--- src/rtl/match_controller_pkg.sv ---
// match_pkg: shared state encoding, winner codes and wicket limit for match_controller.
package match_pkg;

  typedef enum logic [3:0] {
    INN1_READY,
    INN1_FIRE,
    INN1_SETTLE,
    INN1_CHECK,
    BREAK,
    INN2_READY,
    INN2_FIRE,
    INN2_SETTLE,
    INN2_CHECK,
    DONE
  } state_t;

  localparam logic [1:0] WIN_NONE = 2'b00;
  localparam logic [1:0] WIN_T1   = 2'b01;
  localparam logic [1:0] WIN_T2   = 2'b10;
  localparam logic [1:0] WIN_TIE  = 2'b11;

  localparam logic [3:0] ALL_OUT = 4'd10;

endpackage

--- src/rtl/match_controller_over_counter.sv ---
// over_counter: ball/over tally for one innings, with a look-ahead flag raised on
// the strobe that completes the final over.
module over_counter #(
  parameter int MAX_OVERS      = 2,
  parameter int BALLS_PER_OVER = 6
) (
  input  logic       clk_fpga,
  input  logic       reset,
  input  logic       clear,
  input  logic       ball_strobe,
  output logic [2:0] ball_count,
  output logic [3:0] over_count,
  output logic       overs_done
);

  localparam logic [2:0] LAST_BALL = 3'(BALLS_PER_OVER - 1);
  localparam logic [3:0] LAST_OVER = 4'(MAX_OVERS - 1);

  logic [2:0] ball_q, ball_d;
  logic [3:0] over_q, over_d;

  always_comb begin
    ball_d     = ball_q;
    over_d     = over_q;
    overs_done = 1'b0;
    if (clear) begin
      ball_d = '0;
      over_d = '0;
    end else if (ball_strobe) begin
      if (ball_q == LAST_BALL) begin
        ball_d     = '0;
        over_d     = over_q + 4'd1;
        // Combinational so the caller can end the innings on this same strobe.
        overs_done = (over_q == LAST_OVER);
      end else begin
        ball_d = ball_q + 3'd1;
      end
    end
  end

  always_ff @(posedge clk_fpga) begin
    if (reset) begin
      ball_q <= '0;
      over_q <= '0;
    end else begin
      ball_q <= ball_d;
      over_q <= over_d;
    end
  end

  assign ball_count = ball_q;
  assign over_count = over_q;

endmodule

--- src/rtl/match_controller.sv ---
// match_controller: sequences deliveries, innings changeover, chase target and result.
// Define MATCH_BREAK_HOLD_EN to hold the innings break until a bowl request arrives.
module match_controller #(
  parameter int MAX_OVERS      = 2,
  parameter int BALLS_PER_OVER = 6,
  parameter int SETTLE_CYCLES  = 2
) (
  input  logic       clk_fpga,
  input  logic       reset,
  input  logic       bowl_req,
  input  logic [7:0] runs_in,
  input  logic [3:0] wickets_in,
  output logic       delivery,
  output logic       teamSwitch,
  output logic       gameOver,
  output logic [2:0] ball_count,
  output logic [3:0] over_count,
  output logic [8:0] target,
  output logic [1:0] winner
);
  import match_pkg::*;

  localparam logic [7:0] LAST_SETTLE = 8'(SETTLE_CYCLES - 1);

  state_t     state_q, state_d;
  logic [7:0] settle_q, settle_d;
  logic [8:0] target_q, target_d;
  logic [1:0] winner_q, winner_d;
  logic       team_switch_q, team_switch_d;
  logic       game_over_q, game_over_d;

  logic       ball_strobe, cnt_clear, overs_done, all_out;
  logic [8:0] runs_ext;

  assign runs_ext = {1'b0, runs_in};
  assign all_out  = (wickets_in == ALL_OUT);

  over_counter #(
    .MAX_OVERS      (MAX_OVERS),
    .BALLS_PER_OVER (BALLS_PER_OVER)
  ) u_over_counter (
    .clk_fpga    (clk_fpga),
    .reset       (reset),
    .clear       (cnt_clear),
    .ball_strobe (ball_strobe),
    .ball_count  (ball_count),
    .over_count  (over_count),
    .overs_done  (overs_done)
  );

  always_comb begin
    state_d       = state_q;
    settle_d      = settle_q;
    target_d      = target_q;
    winner_d      = winner_q;
    team_switch_d = team_switch_q;
    game_over_d   = game_over_q;
    ball_strobe   = 1'b0;
    cnt_clear     = 1'b0;
    case (state_q)
      INN1_READY:  if (bowl_req) state_d = INN1_FIRE;
      INN1_FIRE: begin
        settle_d = '0;
        state_d  = INN1_SETTLE;
      end
      INN1_SETTLE: begin
        if (settle_q == LAST_SETTLE) state_d = INN1_CHECK;
        else settle_d = settle_q + 8'd1;
      end
      INN1_CHECK: begin
        ball_strobe = 1'b1;
        if (all_out || overs_done) begin
          target_d      = runs_ext + 9'd1;
          team_switch_d = 1'b1;
          state_d       = BREAK;
        end else begin
          state_d = INN1_READY;
        end
      end
      BREAK: begin
        cnt_clear = 1'b1;
`ifdef MATCH_BREAK_HOLD_EN
        if (bowl_req) state_d = INN2_READY;
`else
        state_d = INN2_READY;
`endif
      end
      INN2_READY:  if (bowl_req) state_d = INN2_FIRE;
      INN2_FIRE: begin
        settle_d = '0;
        state_d  = INN2_SETTLE;
      end
      INN2_SETTLE: begin
        if (settle_q == LAST_SETTLE) state_d = INN2_CHECK;
        else settle_d = settle_q + 8'd1;
      end
      INN2_CHECK: begin
        ball_strobe = 1'b1;
        // Reaching the target outranks an innings that ends on the same ball.
        if (runs_ext >= target_q) begin
          winner_d    = WIN_T2;
          game_over_d = 1'b1;
          state_d     = DONE;
        end else if (all_out || overs_done) begin
          winner_d    = (runs_ext < target_q - 9'd1) ? WIN_T1 : WIN_TIE;
          game_over_d = 1'b1;
          state_d     = DONE;
        end else begin
          state_d = INN2_READY;
        end
      end
      DONE:    state_d = DONE;
      default: state_d = INN1_READY;
    endcase
  end

  always_ff @(posedge clk_fpga) begin
    if (reset) begin
      state_q       <= INN1_READY;
      settle_q      <= '0;
      target_q      <= '0;
      winner_q      <= WIN_NONE;
      team_switch_q <= 1'b0;
      game_over_q   <= 1'b0;
    end else begin
      state_q       <= state_d;
      settle_q      <= settle_d;
      target_q      <= target_d;
      winner_q      <= winner_d;
      team_switch_q <= team_switch_d;
      game_over_q   <= game_over_d;
    end
  end

  assign delivery   = (state_q == INN1_FIRE) || (state_q == INN2_FIRE);
  assign teamSwitch = team_switch_q;
  assign gameOver   = game_over_q;
  assign target     = target_q;
  assign winner     = winner_q;

endmodule

--- config.mk ---
export PLATFORM = ihp-sg13g2
export DESIGN_NAME = match_controller
export DESIGN_NICKNAME = d
export VERILOG_FILES = /design/src/rtl/match_controller_pkg.sv /design/src/rtl/match_controller_over_counter.sv /design/src/rtl/match_controller.sv
export SDC_FILE = /design/constraint.sdc
export NUM_CORES = 1
export LEC_CHECK = 0
export BUFFER_PORTS_ARGS = -buffer_cell sg13g2_buf_2
export CORE_UTILIZATION = 53
export CTS_CLUSTER_DIAMETER = 200
export DETAILED_ROUTE_END_ITERATION = 10
export PLACE_DENSITY = 0.79
export SETUP_SLACK_MARGIN = 0.5
export SLEW_MARGIN = 10
export SYNTH_ARGS = -nofsm -noshare
export SYNTH_HDL_FRONTEND = slang
export SYNTH_SLANG_ARGS = --single-unit
--- constraint.sdc ---
create_clock -name clk_fpga -period 1.4 [get_ports clk_fpga]
set_input_delay 0.14 -clock clk_fpga [delete_from_list [all_inputs] [get_ports clk_fpga]]
set_output_delay 0.14 -clock clk_fpga [all_outputs]
set_load 0.03 [all_outputs]
== After elaboration in Yosys (flattened, before gate mapping) ==
Index checks and enable logic that the tools add are counted.

* Input bits: 15
* Word-level logic and storage cells: 68
* Output and inout bits: 21
* Flip-flop bits (word level): 32

* Add/subtract/negate cells: 5
* $lt $le $gt $ge: 2
* Equal/unequal tests: 18
* Reduce and logical (&&, ||, !) cells: 14
* Muxes and demuxes: 21

{| class="wikitable"
|+ Operators by type and width
! kind !! count
|-
| $pmux 4 s10 || 1
|-
| $mux 4 || 6
|-
| $eq 4x3->1 const B || 4
|-
| $pmux 8 s2 || 1
|-
| $eq 4x4->1 const B || 3
|-
| $ne 2x2->1 const B || 5
|-
| $add 8x1->9 const B || 1
|-
| $ge 8x9->1 || 1
|-
| $lt 8x9->1 || 1
|-
| $sub 9x1->9 const B || 1
|-
| $add 8x1->8 const B || 1
|-
| $eq 4x1->1 const B || 2
|-
| $eq 4x2->1 const B || 2
|-
| $eq 8x1->1 const B || 1
|-
| $mux 8 || 1
|-
| $reduce_and 2->1 || 4
|-
| $reduce_or 2->1 || 4
|-
| $mux 1 || 7
|-
| $mux 2 || 3
|-
| $mux 3 || 2
|-
| $add 4x1->4 const B || 1
|-
| $logic_not 4->1 || 1
|-
| $reduce_and 4->1 || 1
|-
| $reduce_bool 2->1 || 2
|-
| 3 further kinds || 4
|}

== Logic depth before layout (Yosys ltp) ==
Gate-level depths: netlist (run 1).

* Word-level depth: 9
* Mapped depth: 8
* Gate-level depth less buffers: 6

== Cells and area by module ==
A second synthesis (run 1) with hierarchy kept.

* Cells, all modules: 272
* Area, all modules: 3900.9 um2

{| class="wikitable"
|+ By module, submodules not included
! module !! instances !! seq. area each (um2) !! cells each !! area an instance (um2)
|-
| match_controller || 1 || 1224.7 || 230 || 3196.9
|-
| over_counter || 1 || 342.9 || 42 || 704.0
|}

== Worst setup path after synthesis (run 1) ==
OpenSTA, ideal clock, no wires.

* Path kind: flip-flop to flip-flop
* Start: register state_q[3]
* End: register target_q[4] (netlist: target[4])
* Arrival time: 1.262 ns
* Data required time: 1.278 ns
* Slack: 0.016 ns
* Period minus slack after synthesis: 1.384 ns
* Cell stages (with the launch flop): 9
* Setup time: 0.122 ns
* Path buffers: 2
* Path through: dfrbpq_1 buf_16 nand2b_2 mux2_2 or4_1 a21oi_2 buf_8 mux2_2 nor2_1

* Longest elaborated chain between the ends: 7
* Elaborated cells on any way between the ends: 10
* Classes of those cells: eq/ne (3); mux (4); reduce/logical (3)

{| class="wikitable"
|+ Ends and longest elaborated chain
! element !! line !! RTL
|-
| from (decl) || match_controller.sv:25 || <nowiki>state_t state_q, state_d;</nowiki>
|-
| from (signal assigned) || match_controller.sv:126 || <nowiki>state_q <= state_d;</nowiki>
|-
| $eq 4x4->1 or $eq 4x2->1 (tied branches) || match_controller.sv:60 || <nowiki>case (state_q)</nowiki>
|-
| $reduce_or 2->1 (no line) || n/a ||
|-
| $mux 1 || match_controller.sv:60 ||
|-
| $mux 1 || match_controller_over_counter.sv:29 || <nowiki>end else if (ball_strobe) begin</nowiki>
|-
| $mux 1 || match_controller_over_counter.sv:26 || <nowiki>if (clear) begin</nowiki>
|-
| $logic_or 1x1->1 || match_controller.sv:72 || <nowiki>if (all_out || overs_done) begin</nowiki>
|-
| $reduce_and 2->1 (no line) (*) || n/a ||
|-
| to (signal assigned) || match_controller.sv:128 || <nowiki>target_q <= target_d;</nowiki>
|-
| to (decl) || match_controller.sv:27 || <nowiki>logic [8:0] target_q, target_d;</nowiki>
|}

Every way passes the cells marked *; elsewhere a longest branch is shown, timed or not.
A chain may end at the register's enable or synchronous reset.

== Worst setup path after layout (run 1) ==
Ends and elaborated chain as after synthesis.

==> flow_summary.yaml, run 1 <==
run_status:
  outcome: "finished clean"
sta:
  rsz0062_at_grt: "true"
  skew_ps: 5.014
  finalMaxSlewViolations: 0
  finalHoldWorstSlack_ps: 96.55
  finalSetupViolations: 0
  hold_viol: 0
  drv_fanout: 0
  fin_setup_tns_ps: 0
  post-route-min-period_ps: 1233
  tightest_slew_ps: 210.7
  min_period_over_period_pct: 88.09
  relSlewSlack_pct: 91.60
  fmax_mhz: 810.9
floorplan:
  die_h_um: 123.7
  tapCellCount: 0
  rows: 23
  fp.dieW_um: 123.7
  ios: 36
  initial_core_util_pct: 54.32
  dieArea_mm2: 0.01531
  core_mm2: 0.007679
cts:
  path_clk_slew_ps: 40
  clockBufferDepth: 2
  cts_tree: "done"
  ctsHoldBuffers: 0
  clk_latency_ps: 220
  cts_max_level: 3
  root_buffer: "buf_4"
  cts_sinks: 32
  cts_buffers: 9
power:
  cellLeakagePower_nw: 171.9
  ir_worst_vdd_mv: 3.559
  powerDensity_mw_per_mm2: 523.9
  total_power_mw: 2.841
detailed_routing:
  drtAntennaViolNets: 0
  wire_per_inst_um: 21.07
  drt-total-wl_mm: 8.616
  first_iter_violations: 144
  detail_route.vias_per_cell: 5.716
  via_count: 2338
  first_pass_iters: 4
  drc_errors: 0
grt:
  antenna_found_initial: 0
  track_usage_pct: 7.646
  grt_start_max_net_pins: 9
  grt_pass1_wl_mm: 13.46
  first_global_vias: 2275
  overflow: 0
worst_setup_path:
  worstPathMaxFanout: 8
  worstPathRequired_ps: 1490
  path_class: "reg2reg"
  cp-start-kind: "flip-flop"
  crit_path_end_kind: "flip-flop"
  worstPathArrival_ps: 1330
synthesis:
  synth-main-ff-cell: "dfrbpq_1"
  synth.area.top_cells: "dfrbpq_1 (38%), nor2_1 (6.8%), o21ai_1 (4.8%), xor2_1 (4.5%), a21oi_1 (4.1%)"
  synth-seq-cells: 32
  yosys.area.top_type: "dfrbpq_1"
  syn_inst: 288
  synth.avg_cell_area_um2: 14.48
  synth_top_cell_area_share_pct: 37.58
  synth_area_mm2: 0.004171
  yosysSeqAreaShare_pct: 37.58
  yosys_warnings: 1
  ys_types: 34
hold_path:
  hold_path.class: "in2reg"
final_layout:
  nFillCells: 375
  fin_util_pct: 70.60
  antenna_cells: 0
  drive_gt1_share_pct: 28.12
  area_growth_pct: 29.97
  final_nets: 419
placement:
  port_buffers: 35
  dp_hpwl_mm: 5.928
  place.gp.congestion: 0.4949
job:
  cap_violations: 0
-- cell families (layout without fill, tap and decap cells) --
logic type / Yosys count / after routing / synth area share, %
AND/OR/NAND/NOR: 137 / 137 / 29.36
AO/OA/AOI/OAI: 59 / 59 / 14.74
flip-flops: 32 / 32 / 37.58
buffers and inverters: 29 / 119 / 6.612
XOR/XNOR: 21 / 21 / 7.308
multiplexers: 9 / 9 / 4.219
other: 1 / 32 / 0.1740
-- flip-flops by register name (all words and copies together), names as in the netlist --
register and flops:
state_q 4, teamSwitch 1, gameOver 1, winner 2
target 9, settle_q 8, u_over_counter.over_count 4, u_over_counter.ball_count 3
-- through the flow --
step | std cells | area, um2 | setup WS [ps]
after floorplan | 319 | 4424 | 62.49
after global placement | 362 | 4705 | 100.0
after CTS | 400 | 5249 | 141.2
after global routing | 409 | 5421 | 89.04
after detailed placement | 362 | 4705 | 57.12
final | 409 | 5421 | 166.8
-- Yosys cell counts (2+ instances only) --
| library cell | n |
|---|---|
| nor2_1 | 39 |
| dfrbpq_1 | 32 |
| o21ai_1 | 22 |
| nand2_1 | 20 |
| a21oi_1 | 19 |
| inv_1 | 16 |
| nand2b_1 | 16 |
| nor3_1 | 15 |
| xor2_1 | 13 |
| a221oi_1 | 9 |
| nor2b_1 | 9 |
| buf_1 | 8 |
| nand3_1 | 8 |
| xnor2_1 | 8 |
| mux2_2 | 7 |
| a21o_1 | 6 |
| and2_1 | 5 |
| and4_1 | 4 |
| nand4_1 | 4 |
| or4_1 | 4 |
| buf_8 | 3 |
| nand3b_1 | 3 |
| nor4_1 | 3 |
| or2_1 | 3 |
| a22oi_1 | 2 |
| mux2_1 | 2 |
-- final cells by class --
type | count | area [um2] | share of cell area [%]
Tie cell | 32 | 232.2 | 4.284
Clock buffer | 16 | 181.4 | 3.347
Sequential cell | 32 | 1588 | 29.28
Inverter | 16 | 103.4 | 1.908
Multi-Input combinational cell | 226 | 2459 | 45.35
Timing Repair Buffer | 87 | 858.2 | 15.83
-- worst max-delay path, cell delays in order, from the launching register on --
cell and delay, ps:
dfrbpq_2 200, nand2b_2 110, mux2_2 150, or4_1 190
a21oi_2 110, buf_8 110, mux2_2 180, nor2_2 50
-- report_power, final --
group,internal [mW],switching [mW]
logic,0.462,0.490
clock network,0.291,0.228
registers,1.33,0.0362
total,2.09,0.754
-- timing repair --
item                       4_1_cts  5_1_grt
setup endpoints to repair       33       34
pin swaps                       17       16
resized for setup               38       23
setup buffers                   22        9
-- cells in the final DEF, fill, tap and decap left out, types with 6 or more instances in the layout --
master    count
buf_8         7
nor2_1       28
nand2_1      18
a221oi_1      9
mux2_2        7
tiehi        32
a21o_1        6
inv_1        13
a21oi_1      18
nand3_1       8
nand2b_1     16
buf_4        14
nor2_2       11
buf_2        42
o21ai_1      22
xnor2_1       8
dfrbpq_1     21
dfrbpq_2     11
xor2_1       13
nor3_1       10
buf_1        40
-- path summary, 6_finish.rpt --
path / start / to / slack [ps] / cells past startpoint
worst max register to register: state_q[3] / target[4] / 170 / 7
worst min register to register: teamSwitch / teamSwitch / 300 / 2
worst max-delay path: state_q[3] / target[4] / 170 / 7
worst min-delay path: reset / target[8] / 100 / 2
-- per-layer routing --
layer | GRT usage (%) | vias up | wire length (um)
Metal2 | 21.74 | 1025 | 4814
Metal1 | - | 1223 | -
Metal5 | 0 | - | 29
Metal4 | 0 | 3 | 454
Metal3 | 10.38 | 87 | 3318
(Power assumes the default switching activity.)
==> inputs of run 2 (changes only) <==
--- a/config.mk
+++ b/config.mk
@@ -6,10 +6,10 @@
 export NUM_CORES = 1
 export LEC_CHECK = 0
 export BUFFER_PORTS_ARGS = -buffer_cell sg13g2_buf_2
-export CORE_UTILIZATION = 53
+export CORE_UTILIZATION = 35
 export CTS_CLUSTER_DIAMETER = 200
 export DETAILED_ROUTE_END_ITERATION = 10
-export PLACE_DENSITY = 0.79
+export PLACE_DENSITY = 0.56
 export SETUP_SLACK_MARGIN = 0.5
 export SLEW_MARGIN = 10
 export SYNTH_ARGS = -nofsm -noshare
==> constraint.sdc (replaced) <==
create_clock -name clk_fpga -period 1.1 [get_ports clk_fpga]
set_input_delay 0.11 -clock clk_fpga [delete_from_list [all_inputs] [get_ports clk_fpga]]
set_output_delay 0.11 -clock clk_fpga [all_outputs]
set_load 0.03 [all_outputs]
==> run 2 against run 1 <==
- the flow now finishes with violations (negative setup slack)
- die area up 36%
- sequential share of layout area down 5.4 points
- hold slack got worse by 33 ps
- fmax shrank 5.9%
- power up 37%
==> flow_summary.yaml, run 2 (same netlist as run 1, synthesis figures left out) <==
run_status:
  outcome: "finished with violations"
  violations: "negative setup slack"
final_layout:
  drive_gt1_share_pct: 31.90
  nFillCells: 648
  largest_reg_flops: 9
  final_nets: 499
  mostFrequentLayoutCell: "buf_1"
  final_area_mm2: 0.006719
  antenna_cells: 0
  layout_common_cells: "buf_1 (91), buf_2 (39), buf_8 (34), tiehi (32), nor2_1 (23)"
  fin_util_pct: 58.52
  area_growth_pct: 61.07
worst_setup_path:
  cpMaxStageDelayCell: "dfrbpq_2"
  r2r_setup_slack_ps: -210
  cpPeakStageDelay_ps: 210
  crit-reg2reg-launch: "target[0]"
  path_class: "reg2reg"
  cp-start-kind: "flip-flop"
  path_buf_inv: 1
  ff2ff_path_depth: 7
  worstPathMaxFanout: 5
  critical_path.top_delay_family: "compound AO/OA/AOI/OAI gates"
  crit_chain: "buf_8 -> nand2b_1 -> a221oi_1 -> o21ai_1 -> a221oi_1 -> o21ai_1 -> a221oi_1"
  r2r_end: "winner[1]"
  worstPathArrival_ps: 1390
  crit_top_cell: "a221oi_1"
  crit_cells: 7
  worstPathRequired_ps: 1180
  crit_path_end_kind: "flip-flop"
cts:
  clockBufferDepth: 2
  ctsHoldBuffers: 0
  clk_latency_ps: 230
  path_clk_slew_ps: 40
  cts_sinks: 32
  cts_max_level: 3
  cts_buffers: 9
  root_buffer: "buf_4"
  cts_tree: "done"
detailed_routing:
  drc_errors: 0
  wire_per_inst_um: 19.94
  detail_route.vias_per_cell: 5.249
  via_count: 2567
  metal3WireLength_mm: 3.824
  drt-total-wl_mm: 9.749
  drtAntennaViolNets: 0
  wl_metal4_um: 226
  first_iter_violations: 142
  first_pass_iters: 4
  drt-metal2-wl_mm: 5.698
sta:
  fin_ws_ps: -210.8
  relSlewSlack_pct: 90.02
  min_period_over_period_pct: 119.2
  drv_fanout: 0
  fin_setup_tns_ps: -2257
  rsz0062_at_grt: "true"
  finalSetupViolations: 26
  hold_viol: 0
  fmax_mhz: 762.9
  post-route-min-period_ps: 1311
  finalMaxSlewViolations: 0
  tightest_slew_ps: 250.3
  skew_ps: 6.191
floorplan:
  ios: 36
  fp.dieW_um: 144.2
  die_h_um: 144.2
  core_mm2: 0.01148
  dieArea_mm2: 0.02079
  initial_core_util_pct: 36.33
  tapCellCount: 0
  rows: 28
hold_path:
  holdPathEnd: "target[8]"
  hold_depth: 2
  hold_path.class: "in2reg"
  hp-start: "reset"
power:
  ir_worst_vdd_mv: 9.298
  powerDensity_mw_per_mm2: 579.1
  cellLeakagePower_nw: 351.9
grt:
  track_usage_pct: 6.350
  grt_pass1_wl_mm: 15.16
  overflow: 0
  antenna_found_initial: 0
  first_global_vias: 2497
  grt_start_max_net_pins: 9
placement:
  place.gp.congestion: 0.4648
  port_buffers: 35
  dp_hpwl_mm: 6.751
  placed_area_mm2: 0.005242
job:
  cap_violations: 0
==> run 2: cell type report <==
cell class                      count  area, um2  share of cell area (%)
Timing Repair Buffer              167       2157                   32.11
Tie cell                           32      232.2                   3.457
Multi-Input combinational cell    226       2455                   36.54
Clock buffer                       16      181.4                   2.701
Inverter                           16      88.91                   1.323
Sequential cell                    32       1604                   23.87
==> run 2: per-layer routing <==
layer   global-route usage (%)  vias up  share of wire, %
Metal1                       -     1389                 -
Metal2                   17.46     1130                58
Metal3                   9.010       48                39
Metal4                       0        0               2.3
Metal5                       0        -                 0
==> run 2: timing repair <==
item / CTS / global route
setup buffers: 25 / 16
pin swaps: 30 / 15
hold endpoints to repair: 0 / 0
gates resized for setup: 118 / 31
endpoints found under the setup margin: 53 / 53
==> run 2: report_power, final <==
part	internal, mW	switching [mW]
clock	0.371	0.320
sequential	1.69	0.0398
combinational	0.795	0.670
total	2.86	1.03
==> run 2: through the flow <==
step	std cells	setup WS [ps]	hold WS [ps]	total power, mW
floorplan	319	-237.5	228.6	2.349
global placement	432	-146.4	283.4	2.585
detailed placement	432	-218.2	281.0	2.585
CTS	473	-197.3	41.74	3.706
global route	489	-321.8	42.27	4.079
finish	489	-210.8	63.99	3.891
==> run 2: how the worst max path moves through the flow <==
stage,from,endpoint
after floorplan,state_q[3],target[4]
after global placement,state_q[1],winner[1]
after detailed placement,target[0],winner[1]
after CTS,target[0],winner[1]
after global routing,target[0],winner[1]
final,target[0],winner[1]
==> inputs of run 3 (changes only) <==
--- a/config.mk
+++ b/config.mk
@@ -5,11 +5,13 @@
 export SDC_FILE = /design/constraint.sdc
 export NUM_CORES = 1
 export LEC_CHECK = 0
+export ABC_AREA = 1
 export BUFFER_PORTS_ARGS = -buffer_cell sg13g2_buf_2
-export CORE_UTILIZATION = 35
+export CORE_MARGIN = 35
+export CORE_UTILIZATION = 40
 export CTS_CLUSTER_DIAMETER = 200
 export DETAILED_ROUTE_END_ITERATION = 10
-export PLACE_DENSITY = 0.56
+export PLACE_DENSITY = 0.64
 export SETUP_SLACK_MARGIN = 0.5
 export SLEW_MARGIN = 10
 export SYNTH_ARGS = -nofsm -noshare
==> run 3 against run 2 <==
- the run still ends with negative setup slack unresolved
- register-to-register slack improved by 90 ps
- hold slack improved by 16 ps
- flip-flop and latch count unchanged
- sequential power about the same
- non-clock buffer count decreased by 35
==> flow_summary.yaml, run 3 <==
cts:
  cts_sinks: 32
  cts_max_level: 3
  path_clk_slew_ps: 40
  clk_latency_ps: 230
  clockBufferDepth: 2
  cts_tree: "done"
  cts_buffers: 9
  root_buffer: "buf_4"
synthesis:
  ys_top_cells_by_count: "nand2_1 (45), inv_1 (42), nor2_1 (41)"
  synth-seq-cells: 32
  synth_xor_area_share_pct: 2.000
  synth_top_cell_area_share_pct: 43.20
  synth_mux_area_share_pct: 0
  synth.area.top_cells: "dfrbpq_1 (43%), nand2_1 (9.0%), nor2_1 (8.2%), inv_1 (6.3%), a21oi_1 (6.0%)"
  synth-simple-area-share_pct: 33.65
  yosys.area.top_type: "dfrbpq_1"
  syn_inst: 281
  synth_area_mm2: 0.003629
  yosysSeqAreaShare_pct: 43.20
  synth_comb_area_leader: "simple AND/OR/NAND/NOR gates"
  synth.avg_cell_area_um2: 12.91
  yosys_warnings: 1
  ys_types: 26
  yosysMostFrequentCell: "nand2_1"
  synth-compound-area-share_pct: 12.69
  synth-main-ff-cell: "dfrbpq_1"
worst_setup_path:
  cp-start-kind: "flip-flop"
  crit_chain: "inv_2 -> nor2_2 -> nand2_2 -> nand2_2 -> nand4_1 -> nor2b_2 -> nor2b_2 -> nor2_2 -> buf_2 -> o21ai_1 -> a21oi_1"
  worstPathMaxFanout: 5
  crit_path_end_kind: "flip-flop"
  endpoint: "target[6]"
  cpPeakStageDelay_ps: 210
  worstPathRequired_ps: 1200
  cpMaxStageDelayCell: "dfrbpq_2"
  worstPathArrival_ps: 1320
  r2r_setup_slack_ps: -120
  startpoint: "state_q[3]"
  ff2ff_path_depth: 11
  path_class: "reg2reg"
  r2r_end: "target[6]"
  crit-reg2reg-launch: "state_q[3]"
sta:
  finalSetupViolations: 28
  post-route-min-period_ps: 1221
  rsz0062_at_grt: "true"
  tightest_slew_ps: 191.7
  fin_setup_tns_ps: -2324
  finalMaxSlewViolations: 0
  fin_ws_ps: -121.4
  min_period_over_period_pct: 111.0
  hold_viol: 0
  drv_fanout: 0
  relSlewSlack_pct: 92.35
  skew_ps: 6.552
  fmax_mhz: 818.7
detailed_routing:
  first_iter_violations: 125
  drt-total-wl_mm: 9.321
  detail_route.vias_per_cell: 5.002
  via_count: 2291
  drc_errors: 0
  first_pass_iters: 4
  wire_per_inst_um: 20.35
  drtAntennaViolNets: 0
grt:
  grtUsagemetal4_pct: 0
  grt_busiest_layer: "Metal2"
  first_global_vias: 2169
  metal2_usage_pct: 11.29
  grt_start_max_net_pins: 9
  use_metal3_pct: 6.483
  track_usage_pct: 4.314
  antenna_found_initial: 0
  grt_pass1_wl_mm: 13.26
  overflow: 0
placement:
  placed_area_mm2: 0.004663
  port_buffers: 35
  place_ws_ps: -136.8
  place.gp.congestion: 0.5085
  dp_hpwl_mm: 6.359
power:
  powerDensity_mw_per_mm2: 594.7
  total_power_mw: 3.559
  pwr-share-seq_pct: 49.6
  pwr-share-clk_pct: 19.1
  cellLeakagePower_nw: 213.5
  p_int_mw: 2.582
  p_sw_mw: 0.9772
  combPwrFrac_pct: 31.4
  p_sw_share_pct: 27.45
  ir_worst_vdd_mv: 7.690
hold_path:
  hold_depth: 3
  hold_path.class: "in2reg"
floorplan:
  initial_core_util_pct: 42.09
  ios: 36
  die_h_um: 165.2
  fp.dieW_um: 165.2
  core_mm2: 0.008622
  dieArea_mm2: 0.02731
  tapCellCount: 0
  rows: 24
final_layout:
  mostFrequentLayoutCell: "buf_1"
  largest_reg_flops: 9
  antenna_cells: 0
  area_growth_pct: 64.95
  final_nets: 468
  layout_common_cells: "buf_1 (76), inv_1 (35), nand2_1 (35), tiehi (32), buf_2 (31)"
  final_area_mm2: 0.005986
  nFillCells: 438
  fin_util_pct: 69.42
  drive_gt1_share_pct: 37.34
run_status:
  violations: "negative setup slack"
  outcome: "finished with violations"
job:
  cap_violations: 0
==> run 3: cell count changes in the layout (fill, tap and decap cells not counted), sizes merged, moves of 9 or more <==
cell / before / now
inv: 16 / 46
mux2: 9 / 0
nand2: 20 / 51
nor2: 39 / 50
nand2b: 17 / 2
xor2: 13 / 0
buf: 183 / 148
a221oi: 9 / 0
==> run 3: worst min-delay path by stage <==
stage,from,to
after floorplan,runs_in[0],target[0]
after global placement,gameOver,gameOver
after detailed placement,settle_q[7],settle_q[7]
after CTS,reset,state_q[1]
after global routing,runs_in[7],target[8]
final,runs_in[7],target[8]
==> run 3: logic make-up after synthesis <==
family / after synthesis
buffers and inverters: 48
and+or+nand+nor: 146
DFF: 32
xor gates and xnor gates: 5
AOI/OAI and AO/OA: 49
other: 1
==> run 3: timing repair <==
item,4_1_cts,5_1_grt
resized for setup,91,42
setup buffers,17,22
pin swaps,8,24
setup endpoints to repair,53,53
hold buffers,0,0
==> run 3: stage by stage <==
stage / std cells / hold slack (ps)
2_1_floorplan: 312 / 181.5
3_3_place_gp: 403 / 288.7
3_5_place_dp: 403 / 298.4
4_1_cts: 436 / 81.83
5_1_grt: 458 / 71.11
6_report: 458 / 79.51
==> run 3: routing by layer <==
metal / routed length [um] / vias up
Metal2: 5578 / 990
Metal3: 3493 / 55
Metal1: - / 1246
Metal5: 0 / -
Metal4: 249 / 0
==> run 3: final cells by class <==
class                      instances  area (um2)  area share [%]
timing repair buffer             132        1689           28.22
inverter                          46       281.2           4.698
tie                               32       232.2           3.880
sequential                        32        1608           26.86
multi-input combinational        200        1994           33.31
clock buffer                      16       181.4           3.031
==> run 3: power by group through the flow <==
stage | combinational (mW) | sequential [mW] | clock (mW)
2_1_floorplan | 0.464 | 1.78 | 0
3_3_place_gp | 0.735 | 1.77 | 0
3_5_place_dp | 0.738 | 1.78 | 0
4_1_cts | 0.916 | 1.76 | 0.696
5_1_grt | 1.21 | 1.77 | 0.753
6_report | 1.12 | 1.76 | 0.679
==> run 3: critical path, delay by kind of cell (launching register included) <==
family                 cells  cell delay, ps
AO/OA/AOI/OAI              2             130
buffers and inverters      2             170
AND/OR/NAND/NOR            7             580
flip-flops                 1             210
